File: src/rtl/v_id_seq_pkg.sv
// Shared encodings, instruction classes and FSM states for the v_id_seq vector decode stage.
package v_id_seq_pkg;

    localparam logic [4:0] VALU_OP_NOP  = 5'd0;
    localparam logic [4:0] VALU_OP_VADD = 5'd1;
    localparam logic [4:0] VALU_OP_VMUL = 5'd2;

    localparam logic [6:0] OPC_LOAD_FP  = 7'b0000111;
    localparam logic [6:0] OPC_STORE_FP = 7'b0100111;
    localparam logic [6:0] OPC_OP_V     = 7'b1010111;

    localparam logic [2:0] F3_OPIVV   = 3'b000;
    localparam logic [2:0] F3_OPIVI   = 3'b011;
    localparam logic [2:0] F3_OPIVX   = 3'b100;
    localparam logic [2:0] F3_WIDTH32 = 3'b110;

    localparam logic [5:0] F6_VADD = 6'b000000;
    localparam logic [5:0] F6_VMUL = 6'b100101;

    typedef enum logic [2:0] {
        CLS_LOAD,
        CLS_STORE,
        CLS_ALU_VV,
        CLS_ALU_VX,
        CLS_ALU_VI,
        CLS_ILLEGAL
    } vclass_e;

    typedef enum logic {
        S_IDLE,
        S_BUSY
    } state_e;

endpackage

File: src/rtl/v_id_seq_if.sv
// Micro-op bus from the v_id_seq decode stage to the execute/memory stage.
interface v_id_seq_if #(
    parameter int unsigned VREG_DW   = 256,
    parameter int unsigned VREG_AW   = 5,
    parameter int unsigned VMEM_DW   = 256,
    parameter int unsigned VMEM_AW   = 32,
    parameter int unsigned VALUOP_DW = 5
);
    logic                 uop_valid_o;
    logic                 uop_ready_i;
    logic                 uop_last_o;
    logic [VALUOP_DW-1:0] valu_opcode_o;
    logic [VREG_DW-1:0]   operand_v1_o;
    logic [VREG_DW-1:0]   operand_v2_o;
    logic                 vmem_ren_o;
    logic                 vmem_wen_o;
    logic [VMEM_AW-1:0]   vmem_addr_o;
    logic [VMEM_DW-1:0]   vmem_din_o;
    logic                 wb_en_o;
    logic                 wb_sel_o;
    logic [VREG_AW-1:0]   wb_addr_o;

    modport master (
        output uop_valid_o, uop_last_o, valu_opcode_o, operand_v1_o, operand_v2_o,
               vmem_ren_o, vmem_wen_o, vmem_addr_o, vmem_din_o, wb_en_o, wb_sel_o, wb_addr_o,
        input  uop_ready_i
    );

    modport slave (
        input  uop_valid_o, uop_last_o, valu_opcode_o, operand_v1_o, operand_v2_o,
               vmem_ren_o, vmem_wen_o, vmem_addr_o, vmem_din_o, wb_en_o, wb_sel_o, wb_addr_o,
        output uop_ready_i
    );
endinterface

File: src/rtl/v_id_seq_dec_class.sv
// Combinational RV32V classifier: instruction class, ALU op and register field bases.
module v_dec_class
    import v_id_seq_pkg::*;
(
    input  logic [31:0] inst_i,
    output vclass_e     cls_o,
    output logic [4:0]  aluop_o,
    output logic [4:0]  rd_o,
    output logic [4:0]  vs1_o,
    output logic [4:0]  vs2_o
);
    always_comb begin
        cls_o   = CLS_ILLEGAL;
        aluop_o = VALU_OP_NOP;
        rd_o    = inst_i[11:7];
        vs1_o   = inst_i[19:15];
        vs2_o   = inst_i[24:20];
        // Only unmasked (vm=1) forms are supported.
        if (inst_i[25]) begin
            case (inst_i[6:0])
                OPC_LOAD_FP: begin
                    if (inst_i[14:12] == F3_WIDTH32 && inst_i[31:26] == 6'b0 && inst_i[24:20] == 5'b0)
                        cls_o = CLS_LOAD;
                end
                OPC_STORE_FP: begin
                    if (inst_i[14:12] == F3_WIDTH32 && inst_i[31:26] == 6'b0 && inst_i[24:20] == 5'b0)
                        cls_o = CLS_STORE;
                end
                OPC_OP_V: begin
                    case (inst_i[14:12])
                        F3_OPIVV: cls_o = CLS_ALU_VV;
                        F3_OPIVX: cls_o = CLS_ALU_VX;
                        F3_OPIVI: cls_o = CLS_ALU_VI;
                        default:  cls_o = CLS_ILLEGAL;
                    endcase
                    case (inst_i[31:26])
                        F6_VADD: aluop_o = VALU_OP_VADD;
                        F6_VMUL: aluop_o = VALU_OP_VMUL;
                        default: cls_o   = CLS_ILLEGAL;
                    endcase
                end
                default: cls_o = CLS_ILLEGAL;
            endcase
        end
    end
endmodule

File: src/rtl/v_id_seq.sv
// Vector decode stage: expands one RV32V instruction into 1..MAX_LMUL registered micro-ops.
// Optional build macro V_ID_SEQ_ALIGN_CHK_EN rejects register bases not aligned to the group size.
module v_id_seq
    import v_id_seq_pkg::*;
#(
    parameter int unsigned VREG_DW   = 256,
    parameter int unsigned VREG_AW   = 5,
    parameter int unsigned VMEM_DW   = 256,
    parameter int unsigned VMEM_AW   = 32,
    parameter int unsigned INST_DW   = 32,
    parameter int unsigned REG_DW    = 32,
    parameter int unsigned REG_AW    = 5,
    parameter int unsigned SEW       = 32,
    parameter int unsigned VALUOP_DW = 5,
    parameter int unsigned MAX_LMUL  = 8
) (
    input  logic               clk,
    input  logic               rst,
    input  logic               inst_valid_i,
    output logic               inst_ready_o,
    input  logic [INST_DW-1:0] inst_i,
    input  logic [1:0]         lmul_i,
    output logic               rs1_en_o,
    output logic [REG_AW-1:0]  rs1_addr_o,
    input  logic [REG_DW-1:0]  rs1_dout_i,
    output logic               vs1_en_o,
    output logic [VREG_AW-1:0] vs1_addr_o,
    input  logic [VREG_DW-1:0] vs1_dout_i,
    output logic               vs2_en_o,
    output logic [VREG_AW-1:0] vs2_addr_o,
    input  logic [VREG_DW-1:0] vs2_dout_i,
    v_id_seq_if.master         uop,
    output logic               illegal_o
);
    localparam int unsigned LANES        = VREG_DW / SEW;
    localparam int unsigned BYTES        = VREG_DW / 8;
    localparam int unsigned CNT_W        = $clog2(MAX_LMUL) + 1;
    localparam logic [1:0]  LMUL_MAX_LOG = 2'($clog2(MAX_LMUL));

    vclass_e    dec_cls;
    logic [4:0] dec_aluop, dec_rd, dec_vs1, dec_vs2;
    logic       align_ok, inst_legal;

    v_dec_class u_dec (
        .inst_i  (inst_i),
        .cls_o   (dec_cls),
        .aluop_o (dec_aluop),
        .rd_o    (dec_rd),
        .vs1_o   (dec_vs1),
        .vs2_o   (dec_vs2)
    );

`ifdef V_ID_SEQ_ALIGN_CHK_EN
    logic [4:0] grp_mask;
    assign grp_mask = 5'((32'd1 << lmul_i) - 32'd1);
    always_comb begin
        align_ok = ((dec_rd & grp_mask) == '0);
        if (dec_cls inside {CLS_ALU_VV, CLS_ALU_VX, CLS_ALU_VI})
            align_ok = align_ok && ((dec_vs2 & grp_mask) == '0);
        if (dec_cls == CLS_ALU_VV)
            align_ok = align_ok && ((dec_vs1 & grp_mask) == '0);
    end
`else
    assign align_ok = 1'b1;
`endif

    assign inst_legal = (dec_cls != CLS_ILLEGAL) && (lmul_i <= LMUL_MAX_LOG) && align_ok;

    state_e               state_q, state_d;
    logic [CNT_W-1:0]     k_q, k_d, n_q, n_d;
    vclass_e              cls_q, cls_d;
    logic [4:0]           aluop_q, aluop_d, rd_q, rd_d, vs1b_q, vs1b_d, vs2b_q, vs2b_d;
    logic [REG_DW-1:0]    rs1_q, rs1_d;
    logic                 illegal_q, illegal_d, valid_q, valid_d, last_q, last_d;
    logic [VALUOP_DW-1:0] op_q, op_d;
    logic [VREG_DW-1:0]   v1_q, v1_d, v2_q, v2_d;
    logic                 ren_q, ren_d, wen_q, wen_d, wben_q, wben_d, wbsel_q, wbsel_d;
    logic [VMEM_AW-1:0]   addr_q, addr_d;
    logic [VMEM_DW-1:0]   din_q, din_d;
    logic [VREG_AW-1:0]   wbaddr_q, wbaddr_d;

    logic [VMEM_AW-1:0]   mem_addr;
    logic [VREG_AW-1:0]   rd_k;
    logic [SEW-1:0]       imm_sext;

    assign mem_addr = VMEM_AW'(rs1_q) + VMEM_AW'(k_q) * VMEM_AW'(BYTES);
    assign rd_k     = VREG_AW'(rd_q) + VREG_AW'(k_q);
    assign imm_sext = {{(SEW-5){vs1b_q[4]}}, vs1b_q};

    always_comb begin
        state_d   = state_q;
        k_d       = k_q;
        n_d       = n_q;
        cls_d     = cls_q;
        aluop_d   = aluop_q;
        rd_d      = rd_q;
        vs1b_d    = vs1b_q;
        vs2b_d    = vs2b_q;
        rs1_d     = rs1_q;
        illegal_d = 1'b0;
        valid_d   = valid_q && !uop.uop_ready_i;
        last_d    = last_q;
        op_d      = op_q;
        v1_d      = v1_q;
        v2_d      = v2_q;
        ren_d     = ren_q;
        wen_d     = wen_q;
        addr_d    = addr_q;
        din_d     = din_q;
        wben_d    = wben_q;
        wbsel_d   = wbsel_q;
        wbaddr_d  = wbaddr_q;

        inst_ready_o = 1'b0;
        rs1_en_o     = 1'b0;
        rs1_addr_o   = REG_AW'(dec_vs1);
        vs1_en_o     = 1'b0;
        vs2_en_o     = 1'b0;
        vs1_addr_o   = VREG_AW'(vs1b_q) + VREG_AW'(k_q);
        // Stores read their data register (vs3, in the rd field) through port 2.
        vs2_addr_o   = (cls_q == CLS_STORE) ? rd_k : VREG_AW'(vs2b_q) + VREG_AW'(k_q);

        case (state_q)
            S_IDLE: begin
                inst_ready_o = 1'b1;
                rs1_en_o     = inst_valid_i;
                if (inst_valid_i) begin
                    if (inst_legal) begin
                        state_d = S_BUSY;
                        k_d     = '0;
                        n_d     = CNT_W'(1) << lmul_i;
                        cls_d   = dec_cls;
                        aluop_d = dec_aluop;
                        rd_d    = dec_rd;
                        vs1b_d  = dec_vs1;
                        vs2b_d  = dec_vs2;
                        rs1_d   = rs1_dout_i;
                    end else begin
                        illegal_d = 1'b1;
                    end
                end
            end
            S_BUSY: begin
                vs1_en_o = (cls_q == CLS_ALU_VV);
                vs2_en_o = (cls_q != CLS_LOAD);
                if (!valid_q || uop.uop_ready_i) begin
                    valid_d  = 1'b1;
                    k_d      = k_q + CNT_W'(1);
                    last_d   = (k_q == n_q - CNT_W'(1));
                    if (last_d)
                        state_d = S_IDLE;
                    op_d     = '0;
                    v1_d     = '0;
                    v2_d     = '0;
                    ren_d    = 1'b0;
                    wen_d    = 1'b0;
                    addr_d   = '0;
                    din_d    = '0;
                    wben_d   = 1'b0;
                    wbsel_d  = 1'b0;
                    wbaddr_d = '0;
                    case (cls_q)
                        CLS_LOAD: begin
                            ren_d    = 1'b1;
                            addr_d   = mem_addr;
                            wben_d   = 1'b1;
                            wbsel_d  = 1'b1;
                            wbaddr_d = rd_k;
                        end
                        CLS_STORE: begin
                            wen_d  = 1'b1;
                            addr_d = mem_addr;
                            din_d  = VMEM_DW'(vs2_dout_i);
                        end
                        CLS_ALU_VV, CLS_ALU_VX, CLS_ALU_VI: begin
                            op_d     = VALUOP_DW'(aluop_q);
                            wben_d   = 1'b1;
                            wbaddr_d = rd_k;
                            if (cls_q == CLS_ALU_VV) begin
                                v1_d = vs1_dout_i;
                                v2_d = vs2_dout_i;
                            end else begin
                                v1_d = vs2_dout_i;
                                v2_d = (cls_q == CLS_ALU_VX) ? VREG_DW'({LANES{rs1_q[SEW-1:0]}})
                                                             : VREG_DW'({LANES{imm_sext}});
                            end
                        end
                        default: ;
                    endcase
                end
            end
            default: state_d = S_IDLE;
        endcase
    end

    always_ff @(posedge clk or negedge rst) begin
        if (!rst) begin
            state_q   <= S_IDLE;
            k_q       <= '0;
            n_q       <= '0;
            cls_q     <= CLS_LOAD;
            aluop_q   <= '0;
            rd_q      <= '0;
            vs1b_q    <= '0;
            vs2b_q    <= '0;
            rs1_q     <= '0;
            illegal_q <= 1'b0;
            valid_q   <= 1'b0;
            last_q    <= 1'b0;
            op_q      <= '0;
            v1_q      <= '0;
            v2_q      <= '0;
            ren_q     <= 1'b0;
            wen_q     <= 1'b0;
            addr_q    <= '0;
            din_q     <= '0;
            wben_q    <= 1'b0;
            wbsel_q   <= 1'b0;
            wbaddr_q  <= '0;
        end else begin
            state_q   <= state_d;
            k_q       <= k_d;
            n_q       <= n_d;
            cls_q     <= cls_d;
            aluop_q   <= aluop_d;
            rd_q      <= rd_d;
            vs1b_q    <= vs1b_d;
            vs2b_q    <= vs2b_d;
            rs1_q     <= rs1_d;
            illegal_q <= illegal_d;
            valid_q   <= valid_d;
            last_q    <= last_d;
            op_q      <= op_d;
            v1_q      <= v1_d;
            v2_q      <= v2_d;
            ren_q     <= ren_d;
            wen_q     <= wen_d;
            addr_q    <= addr_d;
            din_q     <= din_d;
            wben_q    <= wben_d;
            wbsel_q   <= wbsel_d;
            wbaddr_q  <= wbaddr_d;
        end
    end

    assign illegal_o         = illegal_q;
    assign uop.uop_valid_o   = valid_q;
    assign uop.uop_last_o    = last_q;
    assign uop.valu_opcode_o = op_q;
    assign uop.operand_v1_o  = v1_q;
    assign uop.operand_v2_o  = v2_q;
    assign uop.vmem_ren_o    = ren_q;
    assign uop.vmem_wen_o    = wen_q;
    assign uop.vmem_addr_o   = addr_q;
    assign uop.vmem_din_o    = din_q;
    assign uop.wb_en_o       = wben_q;
    assign uop.wb_sel_o      = wbsel_q;
    assign uop.wb_addr_o     = wbaddr_q;
endmodule

File: src/flat_wrapper.sv
// flat-port wrapper written by rule: the top's interface ports become plain ports
module v_id_seq_flat import v_id_seq_pkg::*;
#(
    parameter int unsigned VREG_DW   = 256,
    parameter int unsigned VREG_AW   = 5,
    parameter int unsigned VMEM_DW   = 256,
    parameter int unsigned VMEM_AW   = 32,
    parameter int unsigned INST_DW   = 32,
    parameter int unsigned REG_DW    = 32,
    parameter int unsigned REG_AW    = 5,
    parameter int unsigned SEW       = 32,
    parameter int unsigned VALUOP_DW = 5,
    parameter int unsigned MAX_LMUL  = 8
)
  (clk, rst, inst_valid_i, inst_ready_o, inst_i, lmul_i, rs1_en_o, rs1_addr_o, rs1_dout_i, vs1_en_o, vs1_addr_o, vs1_dout_i, vs2_en_o, vs2_addr_o, vs2_dout_i, illegal_o, uop_uop_valid_o, uop_uop_last_o, uop_valu_opcode_o, uop_operand_v1_o, uop_operand_v2_o, uop_vmem_ren_o, uop_vmem_wen_o, uop_vmem_addr_o, uop_vmem_din_o, uop_wb_en_o, uop_wb_sel_o, uop_wb_addr_o, uop_uop_ready_i);
  v_id_seq_if #(.VREG_DW(VREG_DW), .VREG_AW(VREG_AW), .VMEM_DW(VMEM_DW), .VMEM_AW(VMEM_AW), .VALUOP_DW(VALUOP_DW)) uop_i ();
  input  logic clk;
  input  logic rst;
  input  logic inst_valid_i;
  output logic inst_ready_o;
  input  logic [INST_DW-1:0] inst_i;
  input  logic [1:0] lmul_i;
  output logic rs1_en_o;
  output logic [REG_AW-1:0] rs1_addr_o;
  input  logic [REG_DW-1:0] rs1_dout_i;
  output logic vs1_en_o;
  output logic [VREG_AW-1:0] vs1_addr_o;
  input  logic [VREG_DW-1:0] vs1_dout_i;
  output logic vs2_en_o;
  output logic [VREG_AW-1:0] vs2_addr_o;
  input  logic [VREG_DW-1:0] vs2_dout_i;
  output logic illegal_o;
  output wire logic [$bits(uop_i.uop_valid_o)-1:0] uop_uop_valid_o;
  output wire logic [$bits(uop_i.uop_last_o)-1:0] uop_uop_last_o;
  output wire logic [$bits(uop_i.valu_opcode_o)-1:0] uop_valu_opcode_o;
  output wire logic [$bits(uop_i.operand_v1_o)-1:0] uop_operand_v1_o;
  output wire logic [$bits(uop_i.operand_v2_o)-1:0] uop_operand_v2_o;
  output wire logic [$bits(uop_i.vmem_ren_o)-1:0] uop_vmem_ren_o;
  output wire logic [$bits(uop_i.vmem_wen_o)-1:0] uop_vmem_wen_o;
  output wire logic [$bits(uop_i.vmem_addr_o)-1:0] uop_vmem_addr_o;
  output wire logic [$bits(uop_i.vmem_din_o)-1:0] uop_vmem_din_o;
  output wire logic [$bits(uop_i.wb_en_o)-1:0] uop_wb_en_o;
  output wire logic [$bits(uop_i.wb_sel_o)-1:0] uop_wb_sel_o;
  output wire logic [$bits(uop_i.wb_addr_o)-1:0] uop_wb_addr_o;
  input wire logic [$bits(uop_i.uop_ready_i)-1:0] uop_uop_ready_i;
  assign uop_uop_valid_o = uop_i.uop_valid_o;
  assign uop_uop_last_o = uop_i.uop_last_o;
  assign uop_valu_opcode_o = uop_i.valu_opcode_o;
  assign uop_operand_v1_o = uop_i.operand_v1_o;
  assign uop_operand_v2_o = uop_i.operand_v2_o;
  assign uop_vmem_ren_o = uop_i.vmem_ren_o;
  assign uop_vmem_wen_o = uop_i.vmem_wen_o;
  assign uop_vmem_addr_o = uop_i.vmem_addr_o;
  assign uop_vmem_din_o = uop_i.vmem_din_o;
  assign uop_wb_en_o = uop_i.wb_en_o;
  assign uop_wb_sel_o = uop_i.wb_sel_o;
  assign uop_wb_addr_o = uop_i.wb_addr_o;
  assign uop_i.uop_ready_i = uop_uop_ready_i;
  v_id_seq #(.VREG_DW(VREG_DW), .VREG_AW(VREG_AW), .VMEM_DW(VMEM_DW), .VMEM_AW(VMEM_AW), .INST_DW(INST_DW), .REG_DW(REG_DW), .REG_AW(REG_AW), .SEW(SEW), .VALUOP_DW(VALUOP_DW), .MAX_LMUL(MAX_LMUL)) u_core (.clk(clk), .rst(rst), .inst_valid_i(inst_valid_i), .inst_ready_o(inst_ready_o), .inst_i(inst_i), .lmul_i(lmul_i), .rs1_en_o(rs1_en_o), .rs1_addr_o(rs1_addr_o), .rs1_dout_i(rs1_dout_i), .vs1_en_o(vs1_en_o), .vs1_addr_o(vs1_addr_o), .vs1_dout_i(vs1_dout_i), .vs2_en_o(vs2_en_o), .vs2_addr_o(vs2_addr_o), .vs2_dout_i(vs2_dout_i), .uop(uop_i), .illegal_o(illegal_o));
endmodule
File: config.mk
export PLATFORM = ihp-sg13g2
export DESIGN_NAME = v_id_seq_flat
export DESIGN_NICKNAME = d
export VERILOG_FILES = /design/src/rtl/v_id_seq_pkg.sv /design/src/rtl/v_id_seq_if.sv /design/src/rtl/v_id_seq_dec_class.sv /design/src/rtl/v_id_seq.sv /design/src/flat_wrapper.sv
export SDC_FILE = /design/constraint.sdc
export NUM_CORES = 2
export LEC_CHECK = 0
export BUFFER_PORTS_ARGS = -buffer_cell sg13g2_buf_2
export CELL_PAD_IN_SITES_DETAIL_PLACEMENT = 0
export CELL_PAD_IN_SITES_GLOBAL_PLACEMENT = 2
export CORE_ASPECT_RATIO = 0.6
export CORE_MARGIN = 30
export CORE_UTILIZATION = 36
export DETAILED_ROUTE_END_ITERATION = 16
export HOLD_SLACK_MARGIN = 0.02
export PLACE_DENSITY = 0.87
export SLEW_MARGIN = 10
export SYNTH_ARGS = -nofsm -noshare
export SYNTH_HDL_FRONTEND = slang
export SYNTH_SLANG_ARGS = --single-unit
export TNS_END_PERCENT = 5
File: constraint.sdc
create_clock -name clk -period 2.5 [get_ports clk]
set_input_delay 0.5 -clock clk [delete_from_list [all_inputs] [get_ports clk]]
set_output_delay 0.5 -clock clk [all_outputs]
set_load 0.05 [all_outputs]
# Word-level counts from Yosys, hierarchy flattened
# Cells that the tools add are included.
# Widths: inputs -> output; s select.
totals:
  inputBits: 582
  elab_cells: 103
  reg_bits: 880
  out_inout_bits: 836
classes:
  bitwise_logic: 1
  reduce_logical: 18
  shifts: 1
  mux: 40
  n_addsub: 6
  n_eq_ne: 16
op_table:
  columns: ["cell", "n"]
  rows:
  - ["$mux 256", 6]
  - ["$add 32x9->32", 1]
  - ["$mux 32", 1]
  - ["$pmux 3 s3", 2]
  - ["$mux 1", 16]
  - ["$add 5x4->5", 3]
  - ["$mux 5", 3]
  - ["$mux 3", 4]
  - ["$mux 4", 3]
  - ["$eq 3x2->1 const B", 3]
  - ["$eq 3x3->1 const B", 3]
  - ["$pmux 4 s2", 1]
  - ["$eq 7x3->1 const B", 1]
  - ["$eq 7x6->1 const B", 1]
  - ["$eq 7x7->1 const B", 1]
  - ["$eq 6x6->1 const B", 1]
  - ["$logic_not 3->1", 2]
  - ["$logic_not 6->1", 1]
  - ["$reduce_and 3->1", 2]
  - ["$logic_not 5->1", 1]
  - ["$add 4x1->4 const B", 1]
  - ["$eq 4x4->1", 1]
  - ["$mux 2", 2]
  - ["$ne 2x2->1 const B", 2]
  - ["16 further kinds", 20]

# Depth between registers and ports, before layout
depth:
  word_depth: 10
  mapped_depth: 11
  depth_no_buf: 6

# Cells and area by module
# Synthesis repeated with hierarchy kept, for this count alone.
hier_totals:
  cells_unflattened: 3780
  hier_area_um2: 69711.1
by_module_without_submodules:
  columns: ["mod", "cells_each", "seq_area_each_um2", "n_inst", "area_each_um2"]
  rows:
  - ["v_id_seq", 3735, 43110.1, 1, 69322.9]
  - ["v_dec_class", 45, 0.0, 1, 388.2]

# Worst setup path before layout
# No wires, ideal clock.
synth_path:
  kind: "input port to flip-flop"
  start: "input port inst_i[31]"
  end: "register u_core.rd_q[0]"
  arrival_ps: 1602
  t_required_ps: 2377
  n_path_buf: 3
  slack_ps: 774
  stages: 8
  setup_ps: 123
  path_cell_list: "or3_1 -> buf_4 -> a221oi_1 -> a221oi_1 -> nor4_2 -> buf_8 -> buf_16 -> mux2_2"
synth_via:
  elab_chain_len: 8
  elab_cells_between_ends: 12
  classes_between: "2 x eq/ne; 5 x mux; 5 x reduce/logical"
synth_rtl:
  columns: ["item", "line", "text"]
  rows:
  - ["from (decl)", "flat_wrapper.sv:21", "input logic [INST_DW-1:0] inst_i;"]
  - ["$logic_not 6->1", "v_id_seq_dec_class.sv:22, v_id_seq_dec_class.sv:26, v_id_seq_dec_class.sv:36", null]
  - ["$logic_and 1x1->1 (2 in a row)", "v_id_seq_dec_class.sv:22, v_id_seq_dec_class.sv:26", null]
  - ["$mux 3 (on tied branches)", "v_id_seq_dec_class.sv:22, v_id_seq_dec_class.sv:26", null]
  - ["$pmux 3 s3 *", "v_id_seq_dec_class.sv:20", "case (inst_i[6:0])"]
  - ["$mux 3 *", "v_id_seq_dec_class.sv:19", "if (inst_i[25]) begin"]
  - ["$ne 3x3->1 *", "v_id_seq.sv:67", "assign inst_legal = (dec_cls != CLS_ILLEGAL) && (lmul_i <= LMUL_MAX_LOG) && align_ok;"]
  - ["$reduce_and 3->1 (no source line) *", null, null]
  - ["to (signal assigned)", "v_id_seq.sv:226", "rd_q <= rd_d;"]
  - ["to (decl)", "v_id_seq.sv:72", "logic [4:0] aluop_q, aluop_d, rd_q, rd_d, vs1b_q, vs1b_d, vs2b_q, vs2b_d;"]
# Mark *: on every way between the ends. The rest lies on a longest branch, timed or not.
# A chain may end at the register's enable or synchronous reset.

# Worst setup path after layout
layout_path:
  start: "register u_core.k_q[0]"
  end: "output port vs2_addr_o[4]"
layout_via:
  elab_chain_len: 2
  elab_cells_between_ends: 3
  classes_between: "2 x add/sub; 1 x mux"
layout_rtl:
  columns: ["item", "line", "text"]
  rows:
  - ["from (decl)", "v_id_seq.sv:70", "logic [CNT_W-1:0] k_q, k_d, n_q, n_d;"]
  - ["from (signal assigned)", "v_id_seq.sv:222", "k_q <= k_d;"]
  - ["$add 5x4->5 (on tied branches)", "v_id_seq.sv:121, v_id_seq.sv:87", null]
  - ["$mux 5 *", "v_id_seq.sv:121", "vs2_addr_o = (cls_q == CLS_STORE) ? rd_k : VREG_AW'(vs2b_q) + VREG_AW'(k_q);"]
  - ["to (decl)", "flat_wrapper.sv:30", "output logic [VREG_AW-1:0] vs2_addr_o;"]
# Marks and branches as above.

==> results_dict.tcl <==
set metrics [dict create \
    status "finished, violations left" \
    violations "fanout limit" \
    critPathKind "reg -> out" \
    portBuffers 1414 \
    dp_hpwl_um 250000 \
    path_common_cell "buf_2" \
    r2r_end "u_core.uop.operand_v2_o[62]" \
    vias 36879 \
    setup-violations-final 0 \
    drv_fanout 1 \
    grt_max_degree 17 \
    crit_path_cell_trace "buf_2 > a21o_1 > a221oi_1 > nor3_1 > o21ai_1 > xnor2_1 > mux2_1 > buf_2" \
    finalSetupTns_ns 0 \
    r2r_cells 8 \
    drtIter0Drc 2470 \
    power_density_mw_per_mm2 633 \
    numCtsBuffers 127 \
    routabilityCongestion 0.645 \
    ff_latch_area_sq_mm 0.0428 \
    antenna_found_initial 13 \
    p_total_uw 57900 \
    multi_input_area_sq_mm 0.0216 \
    rsz0062_at_grt "no" \
    grt_pass1_vias 37509 \
    worst_pin_slew_ns 0.903 \
    ys_seq_area_share_pct 60.6 \
    core_sq_mm 0.194 \
    cp.required_ns 2.00 \
    cts_buffer_depth 3 \
    start_util_pct 36.4 \
    pwr-share-comb_pct 34.2 \
    rrSetupSlack_ns 0.44 \
    path_clk_slew_ns 0.03 \
    p_seq_share_pct 45.4 \
    grt_pass1_wl_um 388000 \
    cp-end-kind "output port" \
    period_share_pct 88.6 \
    drc 0 \
    leakage_uw 7.06 \
    max-slew-margin-rel_pct 64.0 \
    drv_cap 0 \
    h-tree-depth 4 \
    dieArea_sq_mm 0.255 \
    final_hold_viol_count 0 \
    fmax_ghz 0.451 \
    die_x_um 632 \
    ys_warn_count 1 \
    finalCriticalPeriod_ns 2.22 \
    peakVddDrop_v 0.0171 \
    overflow 0 \
    hp-start "u_core.uop.operand_v2_o[180]" \
    synth_ff_type "dfrbpq_1" \
    num_rows 90 \
    well_tap_count 0 \
    fillerInstances 11306 \
    track_usage_pct 14.3 \
    intPower_uw 37700 \
    holdPathEnd "u_core.uop.operand_v2_o[180]" \
    wire_per_inst_um 53.5 \
    postRouteAntennaNets 0 \
    skew_ns 0.0182 \
    synth_area_sq_mm 0.0707 \
    die_h_um 403 \
    area_growth_pct 29.5 \
    cts_root_buffer "buf_16" \
    arrival_ns 1.72 \
    ys_seq_elements 874 \
    io_pins 1418 \
    wirelength_um 298000 \
    worstSetupStartpointType "register" \
    sw_frac_of_total_pct 34.9 \
    path_max_fanout 8 \
    r2r-start "u_core.cls_q[2]" \
    hold_path_class "reg -> reg" \
    netlist_instances 3721 \
    finalNetCount 6144 \
    avgSynthCellArea_sq_um 19.0 \
    slowest_stage "dfrbpq_1" \
    clock_power_share_pct 20.5 \
    layout-drive-gt1-share_pct 30.8 \
    tritoncts "built" \
    vias_per_cell 6.63 \
    crit_path_max_incr_delay_ns 0.24 \
    p_switching_uw 20200 \
    drv_slew 0 \
    cts.sinks 874 \
    insertion_delay_ns 0.39 \
    dr.pass1.iters 5 \
    hold-path-cell-count 2 \
    yosysUniqueCellTypes 37 \
]
## sequential cells by signal (all words and copies together) (netlist names), 2 cells and up
signal                    flops
u_core.vs1b_q                 5
u_core.uop.vmem_addr_o       32
u_core.uop.wb_addr_o          5
u_core.rs1_q                 32
u_core.vs2b_q                 5
u_core.uop.vmem_din_o       256
u_core.cls_q                  3
u_core.k_q                    4
u_core.uop.valu_opcode_o      2
u_core.rd_q                   5
u_core.aluop_q                2
u_core.uop.operand_v1_o     256
u_core.n_q                    4
u_core.uop.operand_v2_o     256
## Yosys cell counts (8+ instances only)
master	n	area (sq um)
xor2_1	21	305
buf_1	164	1190
nor3_1	15	136
or4_1	9	131
dfrbpq_1	874	42800
mux2_1	272	4940
nand2_1	316	2290
nand4_1	15	163
a22oi_1	520	5640
nand3_1	23	209
buf_4	28	406
or2_1	8	72.6
o21ai_1	306	2780
inv_1	539	2930
buf_2	149	1350
a21oi_1	266	2410
a21o_1	47	597
nor2_1	19	138
xnor2_1	31	450
buf_8	8	189
mux2_2	34	679
## repair_timing
action | in CTS | in global routing
hold buffers | 0 | 0
setup buffers | 0 | 0
setup endpoints to repair | 0 | 1
resized for setup | 0 | 1
## worst max-delay path by stage
stage               slack [ns]                           end  depth (start not counted)       startpoint
floorplan                 0.77                u_core.rd_q[0]                          8       inst_i[31]
detailed placement        0.28   u_core.uop.operand_v2_o[36]                          8  uop_uop_ready_i
global placement          0.38  u_core.uop.operand_v2_o[249]                          8  uop_uop_ready_i
CTS                       0.16                 vs2_addr_o[4]                          8    u_core.k_q[0]
global route              0.05                 vs2_addr_o[4]                          8    u_core.k_q[0]
finish                    0.28                 vs2_addr_o[4]                          8    u_core.k_q[0]
## logic make-up (layout without fill, tap and decap cells)
group | Yosys count | count (layout) | share of synthesized area, %
xor gates and xnor gates | 52 | 52 | 1.07
other | 1 | 4 | 0.0103
DFF | 874 | 874 | 60.6
AOI/OAI and AO/OA | 1145 | 1145 | 16.3
muxes | 306 | 306 | 7.94
and+or+nand+nor | 450 | 450 | 5.21
buffers and inverters | 893 | 2733 | 8.91
## final cells by class
type                    instances  area share, %
clock buffers                 130           6.44
repair buffers               2064           20.0
diodes                          1        0.00595
tie cells                       3         0.0238
inverters                     539           3.20
multi-input cells            1953           23.6
flip-flops and latches        874           46.8
## routing by layer
layer	wire length [um]	share of wire, %	global-route usage, %	vias up
Metal1	-	-	-	17090
Metal2	142000	48	31.7	18692
Metal3	146000	49	25.7	1037
Metal4	8650	2.9	0.218	60
Metal5	1060	0.36	0.0883	-
## power by group through the flow
stage                     clock network, uW  logic [uW]  registers (uW)
final                                 11900       19800           26300
after global routing                  12300       20800           26500
after CTS                             11800       19600           26200
after detailed placement                  0       19600           26300
after global placement                    0       19500           26300
after floorplan                           0        5590           32300
## cell usage in the layout (no fill, tap or decap), drive strengths merged, types with 15 or more instances in the layout
| cell type | instances |
|---|---|
| a21o | 47 |
| dfrbpq | 874 |
| nand3 | 23 |
| xnor2 | 31 |
| a22oi | 520 |
| o21ai | 306 |
| a21oi | 267 |
| xor2 | 21 |
| nor3 | 18 |
| inv | 539 |
| nand4 | 15 |
| buf | 2194 |
| nand2 | 318 |
| mux2 | 306 |
| nor2 | 20 |
## metrics by stage
step / setup slack, ns / cell area, sq um / std cells / hold WS, ns / util [%]
4_1_cts: 0.157 / 91500 / 5563 / 0.142 / 47.1
5_1_grt: 0.0456 / 91600 / 5564 / 0.152 / 47.1
3_3_place_gp: 0.377 / 85600 / 5432 / 0.271 / 44.0
6_report: 0.284 / 91600 / 5564 / 0.280 / 47.1
3_5_place_dp: 0.282 / 85700 / 5433 / 0.275 / 44.0
2_1_floorplan: 0.774 / 70700 / 3723 / 0.263 / -
## critical path, delay by kind of cell (launching register included)
family / cells / cell delay [ns]
AO/OA/AOI/OAI: 3 / 0.40
buffers and inverters: 2 / 0.30
flip-flops: 1 / 0.24
XOR/XNOR: 1 / 0.16
multiplexers: 1 / 0.14
AND/OR/NAND/NOR: 1 / 0.09
No activity file was read; power rests on OpenSTA's default activity.
